### src/rtl/command_serializer_pkg.sv
// Shared command codes, frame-format flag positions and serializer state encoding
// for the host-side control byte-stream transmitter.
package command_serializer_pkg;

  localparam int BLOCK_INSTR_WIDTH    = 32;
  localparam int BLOCK_REG_ADDR_WIDTH = 4;

  localparam logic [7:0] COMMAND_WRITE_BLOCK_INSTR  = 8'h01;
  localparam logic [7:0] COMMAND_WRITE_BLOCK_REG    = 8'h02;
  localparam logic [7:0] COMMAND_UPDATE_BLOCK_REG   = 8'h03;
  localparam logic [7:0] COMMAND_ALLOC_SRAM_DELAY   = 8'h04;
  localparam logic [7:0] COMMAND_SET_INPUT_GAIN     = 8'h05;
  localparam logic [7:0] COMMAND_SET_OUTPUT_GAIN    = 8'h06;
  localparam logic [7:0] COMMAND_COMMIT_REG_UPDATES = 8'h07;
  localparam logic [7:0] COMMAND_SWAP_PIPELINES     = 8'h08;
  localparam logic [7:0] COMMAND_RESET_PIPELINE     = 8'h09;

  // Flag bit order matches the order fields appear on the wire.
  localparam int HAS_BLOCK = 0;
  localparam int HAS_REG   = 1;
  localparam int HAS_DATA  = 2;
  localparam int HAS_INSTR = 3;
  localparam int HAS_DELAY = 4;
  localparam int UNKNOWN   = 5;

  typedef logic [5:0] fmt_flags_t;

  typedef enum logic [2:0] {
    SERIALIZER_STATE_IDLE      = 3'd0,
    SERIALIZER_STATE_WAIT_PEER = 3'd1,
    SERIALIZER_STATE_CMD       = 3'd2,
    SERIALIZER_STATE_BLOCK     = 3'd3,
    SERIALIZER_STATE_REG       = 3'd4,
    SERIALIZER_STATE_DATA      = 3'd5,
    SERIALIZER_STATE_INSTR     = 3'd6,
    SERIALIZER_STATE_DELAY     = 3'd7
  } ser_state_e;

  function automatic ser_state_e next_field(input ser_state_e cur, input fmt_flags_t flags);
    logic [4:0] rest;
    case (cur)
      SERIALIZER_STATE_CMD:   rest = flags[4:0];
      SERIALIZER_STATE_BLOCK: rest = flags[4:0] & 5'b11110;
      SERIALIZER_STATE_REG:   rest = flags[4:0] & 5'b11100;
      SERIALIZER_STATE_DATA:  rest = flags[4:0] & 5'b11000;
      SERIALIZER_STATE_INSTR: rest = flags[4:0] & 5'b10000;
      default:                rest = 5'b00000;
    endcase
    if (rest[HAS_BLOCK])      next_field = SERIALIZER_STATE_BLOCK;
    else if (rest[HAS_REG])   next_field = SERIALIZER_STATE_REG;
    else if (rest[HAS_DATA])  next_field = SERIALIZER_STATE_DATA;
    else if (rest[HAS_INSTR]) next_field = SERIALIZER_STATE_INSTR;
    else if (rest[HAS_DELAY]) next_field = SERIALIZER_STATE_DELAY;
    else                      next_field = SERIALIZER_STATE_IDLE;
  endfunction

endpackage

### src/rtl/command_serializer_format_decode.sv
// Maps a command byte to the set of fields its frame carries.
module command_format_decode
  import command_serializer_pkg::*;
(
  input  logic [7:0] cmd_i,
  output fmt_flags_t flags_o
);

  always_comb begin
    flags_o = 6'b000000;
    case (cmd_i)
      COMMAND_WRITE_BLOCK_INSTR: begin
        flags_o[HAS_BLOCK] = 1'b1;
        flags_o[HAS_INSTR] = 1'b1;
      end
      COMMAND_WRITE_BLOCK_REG, COMMAND_UPDATE_BLOCK_REG: begin
        flags_o[HAS_BLOCK] = 1'b1;
        flags_o[HAS_REG]   = 1'b1;
        flags_o[HAS_DATA]  = 1'b1;
      end
      COMMAND_ALLOC_SRAM_DELAY: begin
        flags_o[HAS_DATA]  = 1'b1;
        flags_o[HAS_DELAY] = 1'b1;
      end
      COMMAND_SET_INPUT_GAIN, COMMAND_SET_OUTPUT_GAIN: flags_o[HAS_DATA] = 1'b1;
      COMMAND_COMMIT_REG_UPDATES, COMMAND_SWAP_PIPELINES,
      COMMAND_RESET_PIPELINE:    flags_o = 6'b000000;
      default:                   flags_o[UNKNOWN] = 1'b1;
    endcase
  end

endmodule

### src/rtl/command_serializer.sv
// Accepts one command request and emits its frame byte by byte, advancing on the
// receiver's next pulse; a stalled byte aborts the frame after timeout_cycles.
module command_serializer
  import command_serializer_pkg::*;
#(
  parameter int n_blocks       = 32,
  parameter int data_width     = 16,
  parameter int instr_width    = BLOCK_INSTR_WIDTH,
  parameter int timeout_cycles = 65535
) (
  input  logic                            clk,
  input  logic                            reset,
  input  logic                            req_valid,
  output logic                            req_ready,
  input  logic [7:0]                      req_cmd,
  input  logic [$clog2(n_blocks)-1:0]     req_block,
  input  logic [BLOCK_REG_ADDR_WIDTH-1:0] req_reg,
  input  logic [data_width-1:0]           req_data,
  input  logic [instr_width-1:0]          req_instr,
  input  logic [31:0]                     req_delay,
  input  logic                            peer_idle,
  output logic [7:0]                      out_byte,
  output logic                            out_ready,
  input  logic                            next,
  output logic                            busy,
  output logic                            frame_done,
  output logic                            req_unknown,
  output logic                            timeout
);

  localparam int BW = $clog2(n_blocks);
  localparam int TW = (timeout_cycles > 1) ? $clog2(timeout_cycles + 1) : 1;
  localparam logic [TW-1:0] TMO_LAST   = TW'(timeout_cycles - 1);
  localparam logic [7:0]    DATA_LAST  = 8'(data_width / 8 - 1);
  localparam logic [7:0]    INSTR_LAST = 8'(instr_width / 8 - 1);
  localparam logic [7:0]    DELAY_LAST = 8'd3;

  ser_state_e                      state_q, state_d, nf_s, load_state_s;
  fmt_flags_t                      flags_q, flags_d, dec_flags_s;
  logic [7:0]                      cmd_q, cmd_d, out_byte_q, out_byte_d;
  logic [BW-1:0]                   block_q, block_d;
  logic [BLOCK_REG_ADDR_WIDTH-1:0] reg_q, reg_d;
  logic [data_width-1:0]           data_q, data_d;
  logic [instr_width-1:0]          instr_q, instr_d;
  logic [31:0]                     delay_q, delay_d;
  logic [7:0]                      byte_ctr_q, byte_ctr_d, field_last_s;
  logic [TW-1:0]                   tmo_ctr_q, tmo_ctr_d;
  logic                            out_ready_q, out_ready_d, frame_done_q, frame_done_d;
  logic                            req_unknown_q, req_unknown_d, timeout_q, timeout_d;
  logic                            load_en_s;

  command_format_decode u_decode (
    .cmd_i   (req_cmd),
    .flags_o (dec_flags_s)
  );

  always_comb begin
    case (state_q)
      SERIALIZER_STATE_DATA:  field_last_s = DATA_LAST;
      SERIALIZER_STATE_INSTR: field_last_s = INSTR_LAST;
      SERIALIZER_STATE_DELAY: field_last_s = DELAY_LAST;
      default:                field_last_s = 8'd0;
    endcase
  end

  always_comb begin
    state_d       = state_q;
    flags_d       = flags_q;
    cmd_d         = cmd_q;
    block_d       = block_q;
    reg_d         = reg_q;
    data_d        = data_q;
    instr_d       = instr_q;
    delay_d       = delay_q;
    byte_ctr_d    = byte_ctr_q;
    tmo_ctr_d     = tmo_ctr_q;
    out_byte_d    = out_byte_q;
    out_ready_d   = out_ready_q;
    frame_done_d  = 1'b0;
    req_unknown_d = 1'b0;
    timeout_d     = 1'b0;
    load_en_s     = 1'b0;
    load_state_s  = SERIALIZER_STATE_CMD;
    nf_s          = next_field(state_q, flags_q);

    case (state_q)
      SERIALIZER_STATE_IDLE: begin
        if (req_valid) begin
          cmd_d         = req_cmd;
          block_d       = req_block;
          reg_d         = req_reg;
          data_d        = req_data;
          instr_d       = req_instr;
          delay_d       = req_delay;
          flags_d       = dec_flags_s;
          req_unknown_d = dec_flags_s[UNKNOWN];
          state_d       = SERIALIZER_STATE_WAIT_PEER;
        end
      end
      SERIALIZER_STATE_WAIT_PEER: begin
        if (peer_idle) begin
          state_d     = SERIALIZER_STATE_CMD;
          out_ready_d = 1'b1;
          byte_ctr_d  = 8'd0;
          load_en_s   = 1'b1;
        end
      end
      default: begin
        // next takes priority over an expiring byte timer.
        if (out_ready_q && next) begin
          if (byte_ctr_q != field_last_s) begin
            byte_ctr_d   = byte_ctr_q + 8'd1;
            load_en_s    = 1'b1;
            load_state_s = state_q;
          end else if (nf_s == SERIALIZER_STATE_IDLE) begin
            state_d      = SERIALIZER_STATE_IDLE;
            out_ready_d  = 1'b0;
            frame_done_d = 1'b1;
            byte_ctr_d   = 8'd0;
          end else begin
            state_d      = nf_s;
            byte_ctr_d   = 8'd0;
            load_en_s    = 1'b1;
            load_state_s = nf_s;
          end
        end else if (timeout_cycles != 0 && out_ready_q && tmo_ctr_q == TMO_LAST) begin
          state_d     = SERIALIZER_STATE_IDLE;
          out_ready_d = 1'b0;
          timeout_d   = 1'b1;
          byte_ctr_d  = 8'd0;
        end else if (out_ready_q) begin
          tmo_ctr_d = tmo_ctr_q + 1'b1;
        end
      end
    endcase

    // Multi-byte fields shift left so the top byte is always the next one out.
    if (load_en_s) begin
      tmo_ctr_d = '0;
      case (load_state_s)
        SERIALIZER_STATE_BLOCK: out_byte_d = 8'(block_q);
        SERIALIZER_STATE_REG:   out_byte_d = 8'(reg_q);
        SERIALIZER_STATE_DATA: begin
          out_byte_d = data_q[data_width-1 -: 8];
          data_d     = data_q << 4'd8;
        end
        SERIALIZER_STATE_INSTR: begin
          out_byte_d = instr_q[instr_width-1 -: 8];
          instr_d    = instr_q << 4'd8;
        end
        SERIALIZER_STATE_DELAY: begin
          out_byte_d = delay_q[31:24];
          delay_d    = delay_q << 4'd8;
        end
        default: out_byte_d = cmd_q;
      endcase
    end
  end

  always_ff @(posedge clk or negedge reset) begin
    if (!reset) begin
      state_q       <= SERIALIZER_STATE_IDLE;
      flags_q       <= 6'b000000;
      cmd_q         <= 8'h00;
      block_q       <= '0;
      reg_q         <= '0;
      data_q        <= '0;
      instr_q       <= '0;
      delay_q       <= 32'h0000_0000;
      byte_ctr_q    <= 8'd0;
      tmo_ctr_q     <= '0;
      out_byte_q    <= 8'h00;
      out_ready_q   <= 1'b0;
      frame_done_q  <= 1'b0;
      req_unknown_q <= 1'b0;
      timeout_q     <= 1'b0;
    end else begin
      state_q       <= state_d;
      flags_q       <= flags_d;
      cmd_q         <= cmd_d;
      block_q       <= block_d;
      reg_q         <= reg_d;
      data_q        <= data_d;
      instr_q       <= instr_d;
      delay_q       <= delay_d;
      byte_ctr_q    <= byte_ctr_d;
      tmo_ctr_q     <= tmo_ctr_d;
      out_byte_q    <= out_byte_d;
      out_ready_q   <= out_ready_d;
      frame_done_q  <= frame_done_d;
      req_unknown_q <= req_unknown_d;
      timeout_q     <= timeout_d;
    end
  end

  assign req_ready   = (state_q == SERIALIZER_STATE_IDLE);
  assign busy        = (state_q != SERIALIZER_STATE_IDLE);
  assign out_byte    = out_byte_q;
  assign out_ready   = out_ready_q;
  assign frame_done  = frame_done_q;
  assign req_unknown = req_unknown_q;
  assign timeout     = timeout_q;

endmodule
### config.mk
export PLATFORM = ihp-sg13g2
export DESIGN_NAME = command_serializer
export DESIGN_NICKNAME = d
export VERILOG_FILES = /design/src/rtl/command_serializer_pkg.sv /design/src/rtl/command_serializer_format_decode.sv /design/src/rtl/command_serializer.sv
export SDC_FILE = /design/constraint.sdc
export NUM_CORES = 1
export LEC_CHECK = 0
export CAP_MARGIN = 20
export CORE_ASPECT_RATIO = 0.6
export CORE_MARGIN = 24
export CORE_UTILIZATION = 55
export DETAILED_ROUTE_END_ITERATION = 8
export DONT_BUFFER_PORTS = 1
export GPL_TIMING_DRIVEN = 0
export PLACE_DENSITY_LB_ADDON = 0.3
export SYNTH_ARGS = -nofsm -noshare
export SYNTH_HDL_FRONTEND = slang
export SYNTH_SLANG_ARGS = --single-unit
### constraint.sdc
create_clock -name clk -period 1.87 [get_ports clk]
set_input_delay 0.0935 -clock clk [delete_from_list [all_inputs] [get_ports clk]]
set_output_delay 0.0935 -clock clk [all_outputs]
set_load 0.01 [all_outputs]
# After elaboration in Yosys (flattened, before gate mapping)
# Cells that the tools add are included.
# totals
output_inout_bits	14
ff_bits	141
inputBits	102
word_cells	135
# op_classes
n_reduce_logical	19
muxes	67
n_bitwise	1
n_addsub	2
n_eq_ne	31
# op_table
operator	n
32-bit two-way mux	8
16-bit two-way mux	9
3-bit two-way mux	15
8-bit case mux with 5 select lines	1
8-bit by 3-bit equality test with 1-bit output (second input constant)	4
8-bit two-way mux	4
5-bit case mux with 5 select lines	1
3-bit equality test (second input constant)	8
1-bit two-way mux	24
16-bit by 1-bit adder with 16-bit output (second input constant)	1
16-bit equality test (second input constant)	1
8-bit by 2-bit equality test with 1-bit output (second input constant)	2
8-bit by 4-bit equality test with 1-bit output (second input constant)	2
8-bit case mux with 2 select lines	1
3-bit by 2-bit equality test with 1-bit output (second input constant)	3
9-bit OR reduction	1
8-bit by 1-bit adder with 8-bit output (second input constant)	1
8-bit by 1-bit equality test with 1-bit output (second input constant)	1
2-bit != test (second input constant)	4
8-bit by 2-bit != test with 1-bit output	1
4-bit AND reduction	2
3-bit zero test	2
3-bit case mux with 2 select lines	1
3-bit nonzero test	2
other kinds (17)	21

# Depth between registers and ports, before layout
# Gate-level depths: netlist (run 1).
# logic_depth
depth_word	15
ltp_mapped	13
mapped_depth_nobuf	8

# Modules after synthesis
# From an unflattened synthesis (run 1), not the netlist that was laid out.
# hier_totals
cells_unflattened	728
hier_area_um2	12629.2
# modules_own_cells
mod	cells_per_inst	area_each_um2	seq_area_each_um2	instances
command_serializer	712	12422.4	6907.4	1
command_format_decode	16	206.8	0.0	1

# Worst setup path after synthesis (run 1)
# No wires, ideal clock.
# synth_timing
path_type	reg2reg
start	reg byte_ctr_q[1]
end	reg out_byte_q[5] (netlist: out_byte[5])
slack_ns	0.410
synth_period_minus_slack_ns	1.460
n_path_buf	4
stages_incl_launch_ff	13
arrival_ns	1.330
setup_ns	0.130
t_required_ns	1.740
cell_sequence	dfrbpq_1 buf_8 nand2b_1 o21ai_1 a21o_1 buf_4 a21o_2 a22oi_1 buf_2 and2_1 buf_8 a221oi_1 a22oi_1
# synth_via
elab_chain_len	6
elab_cells_between_ends	13
cone_classes	6 x eq/ne; 7 x mux
# synth_rtl
element	line_no	rtl
start, declared	command_serializer.sv:46	logic [7:0] byte_ctr_q, byte_ctr_d, field_last_s;
start signal, assigned	command_serializer.sv:186	byte_ctr_q <= byte_ctr_d;
8-bit by 2-bit != test with 1-bit output *	command_serializer.sv:111	if (byte_ctr_q != field_last_s) begin
3-bit two-way mux	command_serializer.sv:111	
3-bit two-way mux	command_serializer.sv:110	if (out_ready_q && next) begin
3-bit two-way mux	command_serializer.sv:86	case (state_q)
3-bit equality test or 3-bit by 2-bit equality test with 1-bit output (tied branches)	command_serializer.sv:140	case (load_state_s)
8-bit case mux with 5 select lines	command_serializer.sv:140	
end signal, assigned	command_serializer.sv:188	out_byte_q <= out_byte_d;
end, declared	command_serializer.sv:40	logic [7:0] cmd_q, cmd_d, out_byte_q, out_byte_d;
# Mark *: on every way between the ends. The rest lies on a longest branch, timed or not.
# A chain may end at the register's enable or synchronous reset.

# Final worst setup path (run 1)
# Ends and elaborated chain as after synthesis.

==> report_table.html, run 1 <==
<table>
<tr><th>Metric</th><th>Value</th></tr>
<tr><th colspan="2">Route</th></tr>
<tr><td>First drt pass iteration count</td><td>4</td></tr>
<tr><td>Iteration-0 DRC Markers</td><td>464</td></tr>
<tr><td>Routed wire length on Metal4</td><td>1810 µm</td></tr>
<tr><td>Detail-routed net length per standard cell</td><td>35.1 µm</td></tr>
<tr><td>Number of nets with antenna violations after detailed routing</td><td>0</td></tr>
<tr><td>Metal3 routed WL</td><td>15,300 µm</td></tr>
<tr><td>DRC Markers</td><td>0</td></tr>
<tr><td>Highest routed layer</td><td>Metal5</td></tr>
<tr><td>Length of routed wiring on Metal2</td><td>16,500 µm</td></tr>
<tr><td>Per-cell via count in the routed design</td><td>6.69</td></tr>
<tr><td>Total wire length</td><td>33,600 µm</td></tr>
<tr><td>Total number of vias</td><td>6,399</td></tr>
<tr><th colspan="2">CTS</th></tr>
<tr><td>Total number of H-tree levels</td><td>5</td></tr>
<tr><td>Bufs on Longest Clock Path</td><td>3</td></tr>
<tr><td>Number of buffers added by the clock tree synthesis step</td><td>49</td></tr>
<tr><td>CTS Root Buffer Type</td><td>sg13g2_buf_8</td></tr>
<tr><td>Clock Latency Late Sink</td><td>0.37 ns</td></tr>
<tr><td>CTS tree</td><td>done</td></tr>
<tr><td>Clk sink count</td><td>141</td></tr>
<tr><td>Reg clk slew, reported paths</td><td>0.03 ns</td></tr>
<tr><th colspan="2">Critical path</th></tr>
<tr><td>Critical path required time</td><td>2.10 ns</td></tr>
<tr><td>Critical-path maximum fanout</td><td>7</td></tr>
<tr><td>Critical Path, Cell by Cell</td><td>buf_16 -&gt; nand2b_1 -&gt; o21ai_1 -&gt; a21oi_2 -&gt; buf_2 -&gt; o21ai_1 -&gt; a221oi_1 -&gt; buf_4 -&gt; buf_16 -&gt; buf_1 -&gt; a221oi_1 -&gt; a22oi_1</td></tr>
<tr><td>Crit path largest cell delay</td><td>0.22 ns</td></tr>
<tr><td>Startpoint type of the worst setup path</td><td>flop</td></tr>
<tr><td>Worst setup path class</td><td>reg2reg</td></tr>
<tr><td>Type of element capturing the critical path</td><td>flop</td></tr>
<tr><td>Setup slack of the most critical reg-to-reg path</td><td>-0.09 ns</td></tr>
<tr><td>Arrival time worst endpoint</td><td>2.18 ns</td></tr>
<tr><td>CP max-delay cell</td><td>sg13g2_a221oi_1</td></tr>
<tr><th colspan="2">Placement</th></tr>
<tr><td>HPWL after DPL</td><td>21,300 µm</td></tr>
<tr><td>Pre-CTS setup slack</td><td>-0.643 ns</td></tr>
<tr><td>Number of input and output port buffers inserted</td><td>0</td></tr>
<tr><td>GPL Wtd Cong</td><td>0.546</td></tr>
<tr><td>Placement Cell Area</td><td>12,900 µm²</td></tr>
<tr><th colspan="2">Outcome</th></tr>
<tr><td>Violated checks</td><td>max-fanout violations, negative setup slack</td></tr>
<tr><td>Run status</td><td>finished with violations</td></tr>
<tr><th colspan="2">Timing</th></tr>
<tr><td>RSZ-0062 raised after global routing</td><td>true</td></tr>
<tr><td>Worst clock skew on the final layout</td><td>0.00909 ns</td></tr>
<tr><td>Hold violation total from the final report</td><td>0</td></tr>
<tr><td>Count of final setup violators</td><td>39</td></tr>
<tr><td>Hold Slack</td><td>0.0408 ns</td></tr>
<tr><td>Final critical-path share of the clock period</td><td>105%</td></tr>
<tr><td>Achievable clock frequency</td><td>0.511 GHz</td></tr>
<tr><td>Worst Slack Setup Final</td><td>-0.0868 ns</td></tr>
<tr><td>Final critical delay including setup and external delays</td><td>1.96 ns</td></tr>
<tr><td>Slew Viols, Final</td><td>0</td></tr>
<tr><td>Number of max-fanout violations in the final report</td><td>4</td></tr>
<tr><td>Relative slew slack</td><td>86.8%</td></tr>
<tr><td>Slew at the pin with the worst max-slew slack</td><td>0.332 ns</td></tr>
<tr><th colspan="2">Floorplan</th></tr>
<tr><td>Overall die area</td><td>40,300 µm²</td></tr>
<tr><td>Starting density of the core</td><td>57.0%</td></tr>
<tr><td>Y dimension of the die</td><td>165 µm</td></tr>
<tr><td>Core region area</td><td>22,200 µm²</td></tr>
<tr><td>DIE WIDTH</td><td>244 µm</td></tr>
<tr><td>Row cnt</td><td>30</td></tr>
<tr><td>Tap cell count</td><td>0</td></tr>
<tr><td>I/O Pins</td><td>116</td></tr>
<tr><th colspan="2">Yosys</th></tr>
<tr><td>Synthesized cell area</td><td>12,600 µm²</td></tr>
<tr><td>Seq cells post-synth</td><td>141</td></tr>
<tr><td>Number of distinct library cells after synthesis</td><td>33</td></tr>
<tr><td>Synth Net Count</td><td>809</td></tr>
<tr><td>Fraction of the yosys area taken by sequential cells</td><td>54.7%</td></tr>
<tr><td>Syn Inst Count</td><td>707</td></tr>
<tr><td>Average footprint of a synthesized cell</td><td>17.9 µm²</td></tr>
<tr><td>Yosys synthesis warning count</td><td>1</td></tr>
<tr><th colspan="2">Layout</th></tr>
<tr><td>Post-route cell area</td><td>17,200 µm²</td></tr>
<tr><td>Antenna fix cells</td><td>0</td></tr>
<tr><td>Net count reported at finish</td><td>1,048</td></tr>
<tr><td>Fraction of final layout cells with drive strength greater than 1</td><td>19.1%</td></tr>
<tr><td>Fill cell instance count of the final layout</td><td>789</td></tr>
<tr><td>Post-layout util</td><td>77.6%</td></tr>
<tr><td>Layout overhead on the synthesized area</td><td>36.2%</td></tr>
<tr><th colspan="2">Global route</th></tr>
<tr><td>Number of global-route vias before repair</td><td>6,499</td></tr>
<tr><td>Largest net degree at the start of global routing</td><td>142</td></tr>
<tr><td>GRT Total Usage</td><td>10.4%</td></tr>
<tr><td>Wire length of the first global-routing pass</td><td>47,600 µm</td></tr>
<tr><td>Antenna violations before repair</td><td>0</td></tr>
<tr><td>Aggregate global routing overflow</td><td>0</td></tr>
<tr><th colspan="2">Power and ir drop</th></tr>
<tr><td>Overall power of the completed layout</td><td>12.6 mW</td></tr>
<tr><td>Areal power density over the cells</td><td>730 nW/µm²</td></tr>
<tr><td>Static leakage</td><td>503 nW</td></tr>
<tr><td>Max VDD drop</td><td>14.5 mV</td></tr>
<tr><th colspan="2">Worst hold path</th></tr>
<tr><td>Class of the tightest hold or removal check</td><td>in2reg</td></tr>
<tr><th colspan="2">Flow run</th></tr>
<tr><td>Number of maximum-capacitance constraint violations</td><td>0</td></tr>
</table>
-- worst max-delay path, delay by kind of cell, from the launching register on --
| kind | cells | cell delay (ns) |
|---|---|---|
| simple gates | 1 | 0.09 |
| buf+inv | 5 | 0.49 |
| compound gates | 6 | 1.04 |
| flops | 1 | 0.20 |
-- cell families after synthesis --
kind of cell / after synthesis / synth area share [%]
simple gates: 292 / 19.6
compound gates: 165 / 13.8
flops: 141 / 54.7
buf+inv: 66 / 6.08
mux: 29 / 4.17
xor+xnor: 14 / 1.61
-- report_power, final --
part / internal [mW] / switching (mW) / total [mW]
clock: 2.55 / 1.15 / 3.70
combinational: 1.29 / 1.36 / 2.65
sequential: 5.66 / 0.542 / 6.20
-- sequential cells by signal, indices dropped and copies added (netlist names) --
signal and cells:
byte_ctr_q 8, out_ready 1, req_unknown 1, flags_q 5, timeout 1, data_q 16
tmo_ctr_q 16, instr_q 32, reg_q 4, frame_done 1, cmd_q 8, delay_q 32
block_q 5, state_q 3, out_byte 8
-- worst paths after layout --
path | start | to | cells after the start
max | byte_ctr_q[1] | out_byte[5] | 12
min | next | timeout | 3
max reg2reg | byte_ctr_q[1] | out_byte[5] | 12
min reg2reg | cmd_q[2] | cmd_q[2] | 2
max in group asynchronous | reset | byte_ctr_q[6] | 4
min in group asynchronous | reset | out_byte[0] | 2
-- through the flow --
| stage | std cells | TNS [ns] |
|---|---|---|
| detailed placement | 747 | -42.86 |
| floorplan | 707 | 0 |
| finish | 957 | -1.55 |
| global placement | 707 | 0 |
| global route | 957 | -7.02 |
| CTS | 934 | 0 |
-- layout by cell type (no fill, tap or decap), drive strengths merged --
master / count
nand2: 187
buf: 183
dfrbpq: 141
dlygate4sd3: 101
a22oi: 72
a21oi: 44
inv: 32
nor2: 30
mux2: 29
o21ai: 28
and2: 14
nand3: 13
a221oi: 12
nor2b: 11
nand2b: 9
a21o: 9
nor3: 9
xor2: 8
nand4: 6
xnor2: 6
or2: 3
or4: 3
and3: 3
nor4: 3
nand3b: 1
-- cells in the mapped netlist --
cell	n	area share [%]
sg13g2_nand2_1	147	8.5
sg13g2_inv_1	19	0.82
sg13g2_o21ai_1	28	2.0
sg13g2_nor2_2	4	0.34
sg13g2_nand2b_1	9	0.65
sg13g2_or4_1	3	0.34
sg13g2_a21oi_2	3	0.34
sg13g2_nor2b_1	9	0.65
sg13g2_or2_1	3	0.22
sg13g2_buf_2	16	1.1
sg13g2_a21o_1	8	0.80
sg13g2_xnor2_1	6	0.69
sg13g2_nor3_1	9	0.65
sg13g2_mux2_1	29	4.2
sg13g2_nor4_2	1	0.17
sg13g2_buf_8	14	2.6
sg13g2_nor2b_2	2	0.20
sg13g2_nand3_1	13	0.93
sg13g2_and3_1	3	0.30
sg13g2_a22oi_1	72	6.2
sg13g2_xor2_1	8	0.92
sg13g2_a21o_2	1	0.11
sg13g2_nor4_1	2	0.17
sg13g2_nand4_1	6	0.52
sg13g2_buf_4	9	1.0
sg13g2_a21oi_1	41	2.9
sg13g2_nor2_1	26	1.5
sg13g2_nand3b_1	1	0.10
sg13g2_a221oi_1	12	1.4
sg13g2_nand2_2	40	3.4
sg13g2_buf_1	8	0.46
sg13g2_dfrbpq_1	141	55
sg13g2_and2_1	14	1.0
-- cell type report --
class / instances / area [µm²] / share of cell area [%]
clock inverters: 13 / 70.8 / 0.411
multi-input cells: 500 / 4970 / 28.9
clock buffers: 49 / 1500 / 8.75
plain buffers: 44 / 635 / 3.69
inverters: 19 / 103 / 0.601
repair buffers: 191 / 3000 / 17.4
flip-flops and latches: 141 / 6910 / 40.2
-- per-layer routing --
layer | up-vias | track usage, %
Metal5 | - | 0.00863
Metal4 | 4 | 0.289
Metal3 | 257 | 17.4
Metal2 | 3080 | 24.8
Metal1 | 3058 | -
-- repair_timing --
| item | in CTS | in global routing |
|---|---|---|
| endpoints found under the hold margin | 220 | 56 |
| hold buffers | 100 | 4 |
| resized for setup | 48 | 41 |
| pin swaps | 18 | 38 |
| setup buffers | 25 | 23 |
| cloned | 0 | 0 |
| setup endpoints to repair | 117 | 104 |
Power figures use the tool's default switching activity.
==> run 2: changes to the inputs <==
==> constraint.sdc (replaced) <==
create_clock -name clk -period 2.1 [get_ports clk]
set_input_delay 0.105 -clock clk [delete_from_list [all_inputs] [get_ports clk]]
set_output_delay 0.105 -clock clk [all_outputs]
set_load 0.01 [all_outputs]
==> run 2 against run 1 <==
The run ends with negative hold slack, max-fanout violations unresolved. Global-route usage down 0.20 points. Cell count down 2.2%. Design area down 3.7%. Clock skew down 0.0018 ns. Clock power down 11%. Largest cell class unchanged. Via count down 3.4%. Non-clock buffer count down 21. Combinational power down 18%. First-iteration DRC count down 16%. Hold slack worse by 0.046 ns. Core utilization down 2.9 points.
==> report_table.html, run 2 (same netlist as run 1, synthesis figures left out) <==
<table>
<tr><th>Metric</th><th>Value</th></tr>
<tr><th colspan="2">Outcome</th></tr>
<tr><td>Run status</td><td>finished with violations (unchanged)</td></tr>
<tr><td>Violated checks</td><td>negative hold slack, max-fanout violations (was max-fanout violations, negative setup slack)</td></tr>
<tr><th colspan="2">Power and ir drop</th></tr>
<tr><td>Static leakage</td><td>515 nW (was 503 nW)</td></tr>
<tr><td>Internal Pwr Total</td><td>8.35 mW (was 9.51 mW)</td></tr>
<tr><td>Power dissipated by switching net loads</td><td>2.60 mW (was 3.05 mW)</td></tr>
<tr><td>Areal power density over the cells</td><td>662 nW/µm² (was 730 nW/µm²)</td></tr>
<tr><td>Max VDD drop</td><td>11.1 mV (was 14.5 mV)</td></tr>
<tr><td>Sw frac</td><td>23.8% (was 24.3%)</td></tr>
<tr><td>Clock network fraction of total power</td><td>29.9% (was 29.5%)</td></tr>
<tr><td>Register share of total power</td><td>50.2% (was 49.4%)</td></tr>
<tr><td>Part of the total power dissipated in combinational logic</td><td>19.9% (was 21.1%)</td></tr>
<tr><th colspan="2">Floorplan</th></tr>
<tr><td>Row cnt</td><td>30 (unchanged)</td></tr>
<tr><td>Tap cell count</td><td>0 (unchanged)</td></tr>
<tr><td>Starting density of the core</td><td>57.0% (unchanged)</td></tr>
<tr><td>Core region area</td><td>22,200 µm² (unchanged)</td></tr>
<tr><td>Overall die area</td><td>40,300 µm² (unchanged)</td></tr>
<tr><td>I/O Pins</td><td>116 (unchanged)</td></tr>
<tr><td>DIE WIDTH</td><td>244 µm (unchanged)</td></tr>
<tr><td>Y dimension of the die</td><td>165 µm (unchanged)</td></tr>
<tr><th colspan="2">Route</th></tr>
<tr><td>Detail-routed net length per standard cell</td><td>33.5 µm (was 35.1 µm)</td></tr>
<tr><td>Total number of vias</td><td>6,182 (was 6,399)</td></tr>
<tr><td>DRC Markers</td><td>0 (unchanged)</td></tr>
<tr><td>Number of nets with antenna violations after detailed routing</td><td>0 (unchanged)</td></tr>
<tr><td>Total wire length</td><td>31,400 µm (was 33,600 µm)</td></tr>
<tr><td>Per-cell via count in the routed design</td><td>6.60 (was 6.69)</td></tr>
<tr><td>Iteration-0 DRC Markers</td><td>389 (was 464)</td></tr>
<tr><td>First drt pass iteration count</td><td>4 (unchanged)</td></tr>
<tr><th colspan="2">Critical path</th></tr>
<tr><td>Startpoint type of the worst setup path</td><td>flop (unchanged)</td></tr>
<tr><td>CP max-delay cell</td><td>sg13g2_dfrbpq_1 (was sg13g2_a221oi_1)</td></tr>
<tr><td>Reg-to-reg startpoint</td><td>state_q[0] (was byte_ctr_q[1])</td></tr>
<tr><td>Crit path largest cell delay</td><td>0.18 ns (was 0.22 ns)</td></tr>
<tr><td>Setup slack of the most critical reg-to-reg path</td><td>0.11 ns (was -0.09 ns)</td></tr>
<tr><td>Arrival time worst endpoint</td><td>2.22 ns (was 2.18 ns)</td></tr>
<tr><td>Reg2reg path depth</td><td>16 (was 12)</td></tr>
<tr><td>Worst setup path startpoint</td><td>state_q[0] (was byte_ctr_q[1])</td></tr>
<tr><td>Critical Path End</td><td>instr_q[24] (was out_byte[5])</td></tr>
<tr><td>Buffering stage count on the worst path with inverters included</td><td>8 (was 5)</td></tr>
<tr><td>Type of element capturing the critical path</td><td>flop (unchanged)</td></tr>
<tr><td>Family with the most delay on the worst path</td><td>buffers and inverters (was compound AO/OA/AOI/OAI gates)</td></tr>
<tr><td>Critical path required time</td><td>2.33 ns (was 2.10 ns)</td></tr>
<tr><td>Critical-path maximum fanout</td><td>8 (was 7)</td></tr>
<tr><td>Worst setup path class</td><td>reg2reg (unchanged)</td></tr>
<tr><td>Critical Path, Cell by Cell</td><td>buf_8 -&gt; buf_2 -&gt; buf_2 -&gt; nand3_1 -&gt; a21oi_1 -&gt; a21oi_1 -&gt; a21o_2 -&gt; a22oi_1 -&gt; buf_2 -&gt; buf_1 -&gt; a21oi_2 -&gt; buf_8 -&gt; buf_8 -&gt; buf_1 -&gt; nand2_1 -&gt; nand2_1 (was buf_16 -&gt; nand2b_1 -&gt; o21ai_1 -&gt; a21oi_2 -&gt; buf_2 -&gt; o21ai_1 -&gt; a221oi_1 -&gt; buf_4 -&gt; buf_16 -&gt; buf_1 -&gt; a221oi_1 -&gt; a22oi_1)</td></tr>
<tr><td>CP Depth</td><td>16 (was 12)</td></tr>
<tr><td>Endpoint of the worst register-to-register path</td><td>instr_q[24] (was out_byte[5])</td></tr>
<tr><th colspan="2">Flow run</th></tr>
<tr><td>Number of maximum-capacitance constraint violations</td><td>0 (unchanged)</td></tr>
<tr><th colspan="2">Global route</th></tr>
<tr><td>GRT Total Usage</td><td>10.2% (was 10.4%)</td></tr>
<tr><td>Largest net degree at the start of global routing</td><td>142 (unchanged)</td></tr>
<tr><td>Antenna violations before repair</td><td>0 (unchanged)</td></tr>
<tr><td>Global-route track usage on Metal2</td><td>23.7% (was 24.8%)</td></tr>
<tr><td>Aggregate global routing overflow</td><td>0 (unchanged)</td></tr>
<tr><td>Global-route track usage on Metal4</td><td>0.700% (was 0.289%)</td></tr>
<tr><td>Busiest grt layer</td><td>Metal2 (unchanged)</td></tr>
<tr><td>GRT Metal3 Usage</td><td>17.0% (was 17.4%)</td></tr>
<tr><td>Number of global-route vias before repair</td><td>6,402 (was 6,499)</td></tr>
<tr><td>Wire length of the first global-routing pass</td><td>46,500 µm (was 47,600 µm)</td></tr>
<tr><th colspan="2">Layout</th></tr>
<tr><td>Commonest non-fill, non-tap cell in the layout</td><td>sg13g2_nand2_1 (unchanged)</td></tr>
<tr><td>Leading cell types in the layout, fill and taps excluded</td><td>sg13g2_nand2_1, sg13g2_dfrbpq_1, sg13g2_dlygate4sd3_1 (unchanged)</td></tr>
<tr><td>Antenna fix cells</td><td>0 (unchanged)</td></tr>
<tr><td>Area used by multi-input combinational logic</td><td>4970 µm² (about the same)</td></tr>
<tr><td>Post-layout util</td><td>74.8% (was 77.6%)</td></tr>
<tr><td>Net count reported at finish</td><td>1,027 (was 1,048)</td></tr>
<tr><td>Fill cell instance count of the final layout</td><td>869 (was 789)</td></tr>
<tr><td>Layout overhead on the synthesized area</td><td>31.1% (was 36.2%)</td></tr>
<tr><td>Fraction of final layout cells with drive strength greater than 1</td><td>17.8% (was 19.1%)</td></tr>
<tr><td>Largest registers</td><td>delay_q: 32 flops, instr_q: 32 flops (unchanged)</td></tr>
<tr><td>Reg area</td><td>6910 µm² (about the same)</td></tr>
<tr><th colspan="2">Worst hold path</th></tr>
<tr><td>Class of the tightest hold or removal check</td><td>in2async (was in2reg)</td></tr>
<tr><th colspan="2">Timing</th></tr>
<tr><td>Final critical delay including setup and external delays</td><td>1.99 ns (was 1.96 ns)</td></tr>
<tr><td>Hold Slack</td><td>-0.00549 ns (was 0.0408 ns)</td></tr>
<tr><td>Hold violation total from the final report</td><td>7 (was 0)</td></tr>
<tr><td>Achievable clock frequency</td><td>0.503 GHz (was 0.511 GHz)</td></tr>
<tr><td>Slew Viols, Final</td><td>0 (unchanged)</td></tr>
<tr><td>Worst clock skew on the final layout</td><td>0.00725 ns (was 0.00909 ns)</td></tr>
<tr><td>Count of final setup violators</td><td>0 (was 39)</td></tr>
<tr><td>Number of max-fanout violations in the final report</td><td>4 (unchanged)</td></tr>
<tr><td>Final critical-path share of the clock period</td><td>94.6% (was 105%)</td></tr>
<tr><td>Worst Slack Setup Final</td><td>0.114 ns (was -0.0868 ns)</td></tr>
<tr><td>Slew at the pin with the worst max-slew slack</td><td>0.905 ns (was 0.332 ns)</td></tr>
<tr><td>RSZ-0062 raised after global routing</td><td>false (was true)</td></tr>
<tr><td>Relative slew slack</td><td>63.9% (was 86.8%)</td></tr>
<tr><th colspan="2">CTS</th></tr>
<tr><td>Number of buffers added by the clock tree synthesis step</td><td>49 (unchanged)</td></tr>
<tr><td>CTS Root Buffer Type</td><td>sg13g2_buf_8 (unchanged)</td></tr>
<tr><td>Total number of H-tree levels</td><td>5 (unchanged)</td></tr>
<tr><td>Bufs on Longest Clock Path</td><td>3 (unchanged)</td></tr>
<tr><td>CTS tree</td><td>done (unchanged)</td></tr>
<tr><td>Reg clk slew, reported paths</td><td>0.02 ns (was 0.03 ns)</td></tr>
<tr><td>Clock Latency Late Sink</td><td>0.37 ns (about the same)</td></tr>
<tr><td>Clk sink count</td><td>141 (unchanged)</td></tr>
<tr><th colspan="2">Placement</th></tr>
<tr><td>GPL Wtd Cong</td><td>0.546 (unchanged)</td></tr>
<tr><td>Pre-CTS setup slack</td><td>-0.413 ns (was -0.643 ns)</td></tr>
<tr><td>HPWL after DPL</td><td>21,300 µm (unchanged)</td></tr>
<tr><td>Number of input and output port buffers inserted</td><td>0 (unchanged)</td></tr>
</table>
[run 2: changes by cell type in the layout (fill, tap and decap cells not counted), sizes merged]
cell	before	now
buf	183	161
dlygate4sd3	101	102
[run 2: layer usage]
metal	part of all wire [%]	wire length, µm	vias to the layer above
Metal1	-	-	3014
Metal2	48	14900	2908
Metal3	47	14700	248
Metal4	4.8	1500	12
Metal5	0.64	200	-
[run 2: worst min-delay path by stage]
stage | to | slack, ns | cells after the start
floorplan | block_q[0] | 0.20 | 0
global placement | instr_q[2] | 0.21 | 2
detailed placement | data_q[1] | 0.21 | 2
CTS | delay_q[6] | -0.11 | 0
global route | instr_q[0] | 0.03 | 1
finish | instr_q[0] | -0.005 | 1
[run 2: what timing repair did]
action	in CTS	in global routing
hold buffers	101	3
setup endpoints to repair	80	79
hold endpoints to repair	193	51
pin swaps	3	12
setup buffers	3	20
gates resized for setup	19	17
[run 2: through the flow]
| stage | std cells | total power [mW] | area [µm²] | setup TNS [ns] |
|---|---|---|---|---|
| floorplan | 707 | 6.69 | 12600 | 0 |
| global placement | 707 | 7.12 | 12600 | 0 |
| detailed placement | 747 | 7.32 | 12900 | -20.53 |
| CTS | 913 | 10.8 | 16200 | 0 |
| global route | 936 | 11.4 | 16600 | 0 |
| finish | 936 | 11.0 | 16600 | 0 |
[run 2: final cells by class]
cell class | count | share of cell area (%)
Multi-Input combinational cell | 500 | 30.0
Sequential cell | 141 | 41.7
Clock inverter | 13 | 0.427
Clock buffer | 49 | 9.08
Buffer | 47 | 4.04
Timing Repair Buffer | 167 | 14.1
Inverter | 19 | 0.624
[run 2: power groups by stage]
stage                     clock, mW  sequential (mW)  combinational [mW]
after floorplan                   0             5.33                1.36
after global placement            0             5.47                1.65
after detailed placement          0             5.50                1.82
after CTS                      3.26             5.49                2.01
after global routing           3.42             5.58                2.38
final                          3.28             5.50                2.18
==> run 3: changes to the inputs <==
--- a/config.mk
+++ b/config.mk
@@ -9,6 +9,7 @@
 export CORE_ASPECT_RATIO = 0.6
 export CORE_MARGIN = 24
 export CORE_UTILIZATION = 55
+export CTS_BUF_LIST = sg13g2_buf_4 sg13g2_buf_8
 export DETAILED_ROUTE_END_ITERATION = 8
 export DONT_BUFFER_PORTS = 1
 export GPL_TIMING_DRIVEN = 0
==> run 3 against run 2 <==
The run still ends with negative hold slack, max-fanout violations unresolved. Register-to-register slack better by 0.02 ns. Cell count up 0.53%. Clock power down 20%. Worst setup slack better by 0.017 ns. Power down 6.4%. Maximum frequency up 0.86%. Non-clock buffer count up 5. Design area down 2.3%. Flip-flop and latch count unchanged. Critical endpoint is now instr_q[20]. Largest power group unchanged.
==> report_table.html, run 3 (same netlist as run 1, synthesis figures left out) <==
<table>
<tr><th>Metric</th><th>Value</th></tr>
<tr><th colspan="2">Route</th></tr>
<tr><td>Length of routed wiring on Metal2</td><td>14,800 µm (was 14,900 µm)</td></tr>
<tr><td>Per-cell via count in the routed design</td><td>6.50 (was 6.60)</td></tr>
<tr><td>Metal3 routed WL</td><td>14,700 µm (about the same)</td></tr>
<tr><td>Total number of vias</td><td>6,120 (was 6,182)</td></tr>
<tr><td>Total wire length</td><td>30,500 µm (was 31,400 µm)</td></tr>
<tr><td>Number of nets with antenna violations after detailed routing</td><td>0 (unchanged)</td></tr>
<tr><td>DRC Markers</td><td>0 (unchanged)</td></tr>
<tr><td>Iteration-0 DRC Markers</td><td>407 (was 389)</td></tr>
<tr><td>First drt pass iteration count</td><td>4 (unchanged)</td></tr>
<tr><td>Detail-routed net length per standard cell</td><td>32.4 µm (was 33.5 µm)</td></tr>
<tr><td>Routed wire length on Metal4</td><td>847 µm (was 1500 µm)</td></tr>
<tr><th colspan="2">Global route</th></tr>
<tr><td>Aggregate global routing overflow</td><td>0 (unchanged)</td></tr>
<tr><td>Number of global-route vias before repair</td><td>6,353 (was 6,402)</td></tr>
<tr><td>Wire length of the first global-routing pass</td><td>45,900 µm (was 46,500 µm)</td></tr>
<tr><td>Largest net degree at the start of global routing</td><td>100 (was 142)</td></tr>
<tr><td>Antenna violations before repair</td><td>0 (unchanged)</td></tr>
<tr><td>GRT Total Usage</td><td>10.0% (was 10.2%)</td></tr>
<tr><th colspan="2">Layout</th></tr>
<tr><td>Fill cell instance count of the final layout</td><td>913 (was 869)</td></tr>
<tr><td>Area used by multi-input combinational logic</td><td>4960 µm² (was 4970 µm²)</td></tr>
<tr><td>Largest registers</td><td>delay_q: 32 flops, instr_q: 32 flops (unchanged)</td></tr>
<tr><td>Reg area</td><td>6910 µm² (unchanged)</td></tr>
<tr><td>Fraction of final layout cells with drive strength greater than 1</td><td>17.1% (was 17.8%)</td></tr>
<tr><td>Leading cell types in the layout, fill and taps excluded</td><td>sg13g2_nand2_1, sg13g2_dfrbpq_1, sg13g2_dlygate4sd3_1 (unchanged)</td></tr>
<tr><td>Net count reported at finish</td><td>1,032 (was 1,027)</td></tr>
<tr><td>Antenna fix cells</td><td>0 (unchanged)</td></tr>
<tr><td>Layout overhead on the synthesized area</td><td>28.2% (was 31.1%)</td></tr>
<tr><td>Commonest non-fill, non-tap cell in the layout</td><td>sg13g2_nand2_1 (unchanged)</td></tr>
<tr><td>Post-layout util</td><td>73.1% (was 74.8%)</td></tr>
<tr><th colspan="2">CTS</th></tr>
<tr><td>Reg clk slew, reported paths</td><td>0.03 ns (was 0.02 ns)</td></tr>
<tr><td>CTS tree</td><td>done (unchanged)</td></tr>
<tr><td>Number of buffers added by the clock tree synthesis step</td><td>49 (unchanged)</td></tr>
<tr><td>Total number of H-tree levels</td><td>5 (unchanged)</td></tr>
<tr><td>Clock Latency Late Sink</td><td>0.30 ns (was 0.37 ns)</td></tr>
<tr><td>Clk sink count</td><td>141 (unchanged)</td></tr>
<tr><td>Bufs on Longest Clock Path</td><td>3 (unchanged)</td></tr>
<tr><td>CTS Root Buffer Type</td><td>sg13g2_buf_8 (unchanged)</td></tr>
<tr><th colspan="2">Timing</th></tr>
<tr><td>Final critical-path share of the clock period</td><td>93.8% (was 94.6%)</td></tr>
<tr><td>Slew Viols, Final</td><td>0 (unchanged)</td></tr>
<tr><td>Hold Slack</td><td>-0.0573 ns (was -0.00549 ns)</td></tr>
<tr><td>Setup TNS</td><td>0 ns (unchanged)</td></tr>
<tr><td>Achievable clock frequency</td><td>0.508 GHz (was 0.503 GHz)</td></tr>
<tr><td>Hold violation total from the final report</td><td>93 (was 7)</td></tr>
<tr><td>Relative slew slack</td><td>86.8% (was 63.9%)</td></tr>
<tr><td>Worst clock skew on the final layout</td><td>0.00637 ns (was 0.00725 ns)</td></tr>
<tr><td>Number of max-fanout violations in the final report</td><td>1 (was 4)</td></tr>
<tr><td>Slew at the pin with the worst max-slew slack</td><td>0.331 ns (was 0.905 ns)</td></tr>
<tr><td>Count of final setup violators</td><td>0 (unchanged)</td></tr>
<tr><td>Final critical delay including setup and external delays</td><td>1.97 ns (was 1.99 ns)</td></tr>
<tr><th colspan="2">Placement</th></tr>
<tr><td>GPL Wtd Cong</td><td>0.546 (unchanged)</td></tr>
<tr><td>HPWL after DPL</td><td>21,300 µm (unchanged)</td></tr>
<tr><td>Number of input and output port buffers inserted</td><td>0 (unchanged)</td></tr>
<tr><th colspan="2">Worst hold path</th></tr>
<tr><td>Class of the tightest hold or removal check</td><td>in2async (unchanged)</td></tr>
<tr><th colspan="2">Critical path</th></tr>
<tr><td>Critical-path maximum fanout</td><td>8 (unchanged)</td></tr>
<tr><td>Type of element capturing the critical path</td><td>flop (unchanged)</td></tr>
<tr><td>Critical path required time</td><td>2.27 ns (was 2.33 ns)</td></tr>
<tr><td>Worst setup path class</td><td>reg2reg (unchanged)</td></tr>
<tr><td>Startpoint type of the worst setup path</td><td>flop (unchanged)</td></tr>
<tr><td>Arrival time worst endpoint</td><td>2.14 ns (was 2.22 ns)</td></tr>
<tr><td>Reg2reg path depth</td><td>16 (unchanged)</td></tr>
<tr><th colspan="2">Power and ir drop</th></tr>
<tr><td>Static leakage</td><td>525 nW (was 515 nW)</td></tr>
<tr><td>Max VDD drop</td><td>13.0 mV (was 11.1 mV)</td></tr>
<tr><td>Areal power density over the cells</td><td>633 nW/µm² (was 662 nW/µm²)</td></tr>
<tr><th colspan="2">Outcome</th></tr>
<tr><td>Violated checks</td><td>negative hold slack, max-fanout violations (unchanged)</td></tr>
<tr><td>Run status</td><td>finished with violations (unchanged)</td></tr>
<tr><th colspan="2">Floorplan</th></tr>
<tr><td>Core region area</td><td>22,200 µm² (unchanged)</td></tr>
<tr><td>Overall die area</td><td>40,300 µm² (unchanged)</td></tr>
<tr><td>Y dimension of the die</td><td>165 µm (unchanged)</td></tr>
<tr><td>DIE WIDTH</td><td>244 µm (unchanged)</td></tr>
<tr><td>I/O Pins</td><td>116 (unchanged)</td></tr>
<tr><td>Tap cell count</td><td>0 (unchanged)</td></tr>
<tr><td>Row cnt</td><td>30 (unchanged)</td></tr>
<tr><td>Starting density of the core</td><td>57.0% (unchanged)</td></tr>
<tr><th colspan="2">Flow run</th></tr>
<tr><td>Number of maximum-capacitance constraint violations</td><td>0 (unchanged)</td></tr>
</table>
==> run 3: path summary, 6_finish.rpt <==
kind                       startpoint           to  slack [ns]
max                        state_q[1]  instr_q[20]        0.13
min                             reset     cmd_q[7]       -0.06
max reg2reg                state_q[1]  instr_q[20]        0.13
min reg2reg                  cmd_q[2]     cmd_q[2]        0.29
max in group asynchronous       reset   block_q[3]        1.04
min in group clk           req_cmd[1]   flags_q[2]        0.06
==> run 3: metal layers <==
metal / vias up / track usage, % / share of wire, %
Metal1: 3023 / - / -
Metal2: 2908 / 23.4 / 49
Metal3: 182 / 17.1 / 48
Metal4: 7 / 0.0889 / 2.8
Metal5: - / 0.0950 / 0.39
==> run 3: through the flow <==
stage	setup slack (ns)	area, µm²	power, mW	instances
3_5_place_dp	-0.413	12900	7.32	747
3_3_place_gp	0.382	12600	7.12	707
6_report	0.131	16200	10.3	941
5_1_grt	-0.00187	16200	10.7	941
2_1_floorplan	0.640	12600	6.69	707
4_1_cts	0.00476	15900	10.1	913
==> run 3: where the power goes <==
group | switching, mW | internal, mW | total (mW)
sequential | 0.455 | 5.04 | 5.50
clock | 0.915 | 1.72 | 2.64
combinational | 1.09 | 1.02 | 2.11
==> run 3: layout make-up <==
| class | count | share of cell area [%] |
|---|---|---|
| multi-input combinational | 500 | 30.7 |
| clock buffer | 49 | 7.14 |
| sequential | 141 | 42.7 |
| clock inverter | 13 | 0.437 |
| timing repair buffer | 172 | 14.3 |
| buffer | 47 | 4.14 |
| inverter | 19 | 0.639 |
==> run 3: repair_timing <==
item | in CTS | in global routing
hold buffers | 101 | 3
gates resized for setup | 19 | 15
setup buffers | 3 | 18
setup endpoints to repair | 80 | 79
pin swaps | 2 | 10
hold endpoints to repair | 148 | 3
==> run 3: worst max-delay path, stage by stage, from the launching register on <==
cell and delay (ns):
sg13g2_dfrbpq_2 0.21, sg13g2_buf_8 0.08, sg13g2_buf_4 0.11, sg13g2_nor2_2 0.06, sg13g2_buf_4 0.10, sg13g2_a221oi_1 0.17, sg13g2_nor2b_2 0.09, sg13g2_or4_1 0.19
sg13g2_a22oi_1 0.09, sg13g2_buf_2 0.11, sg13g2_buf_1 0.09, sg13g2_a21oi_2 0.07, sg13g2_buf_8 0.09, sg13g2_buf_8 0.08, sg13g2_buf_1 0.15, sg13g2_nand2_1 0.08
sg13g2_nand2_1 0.07
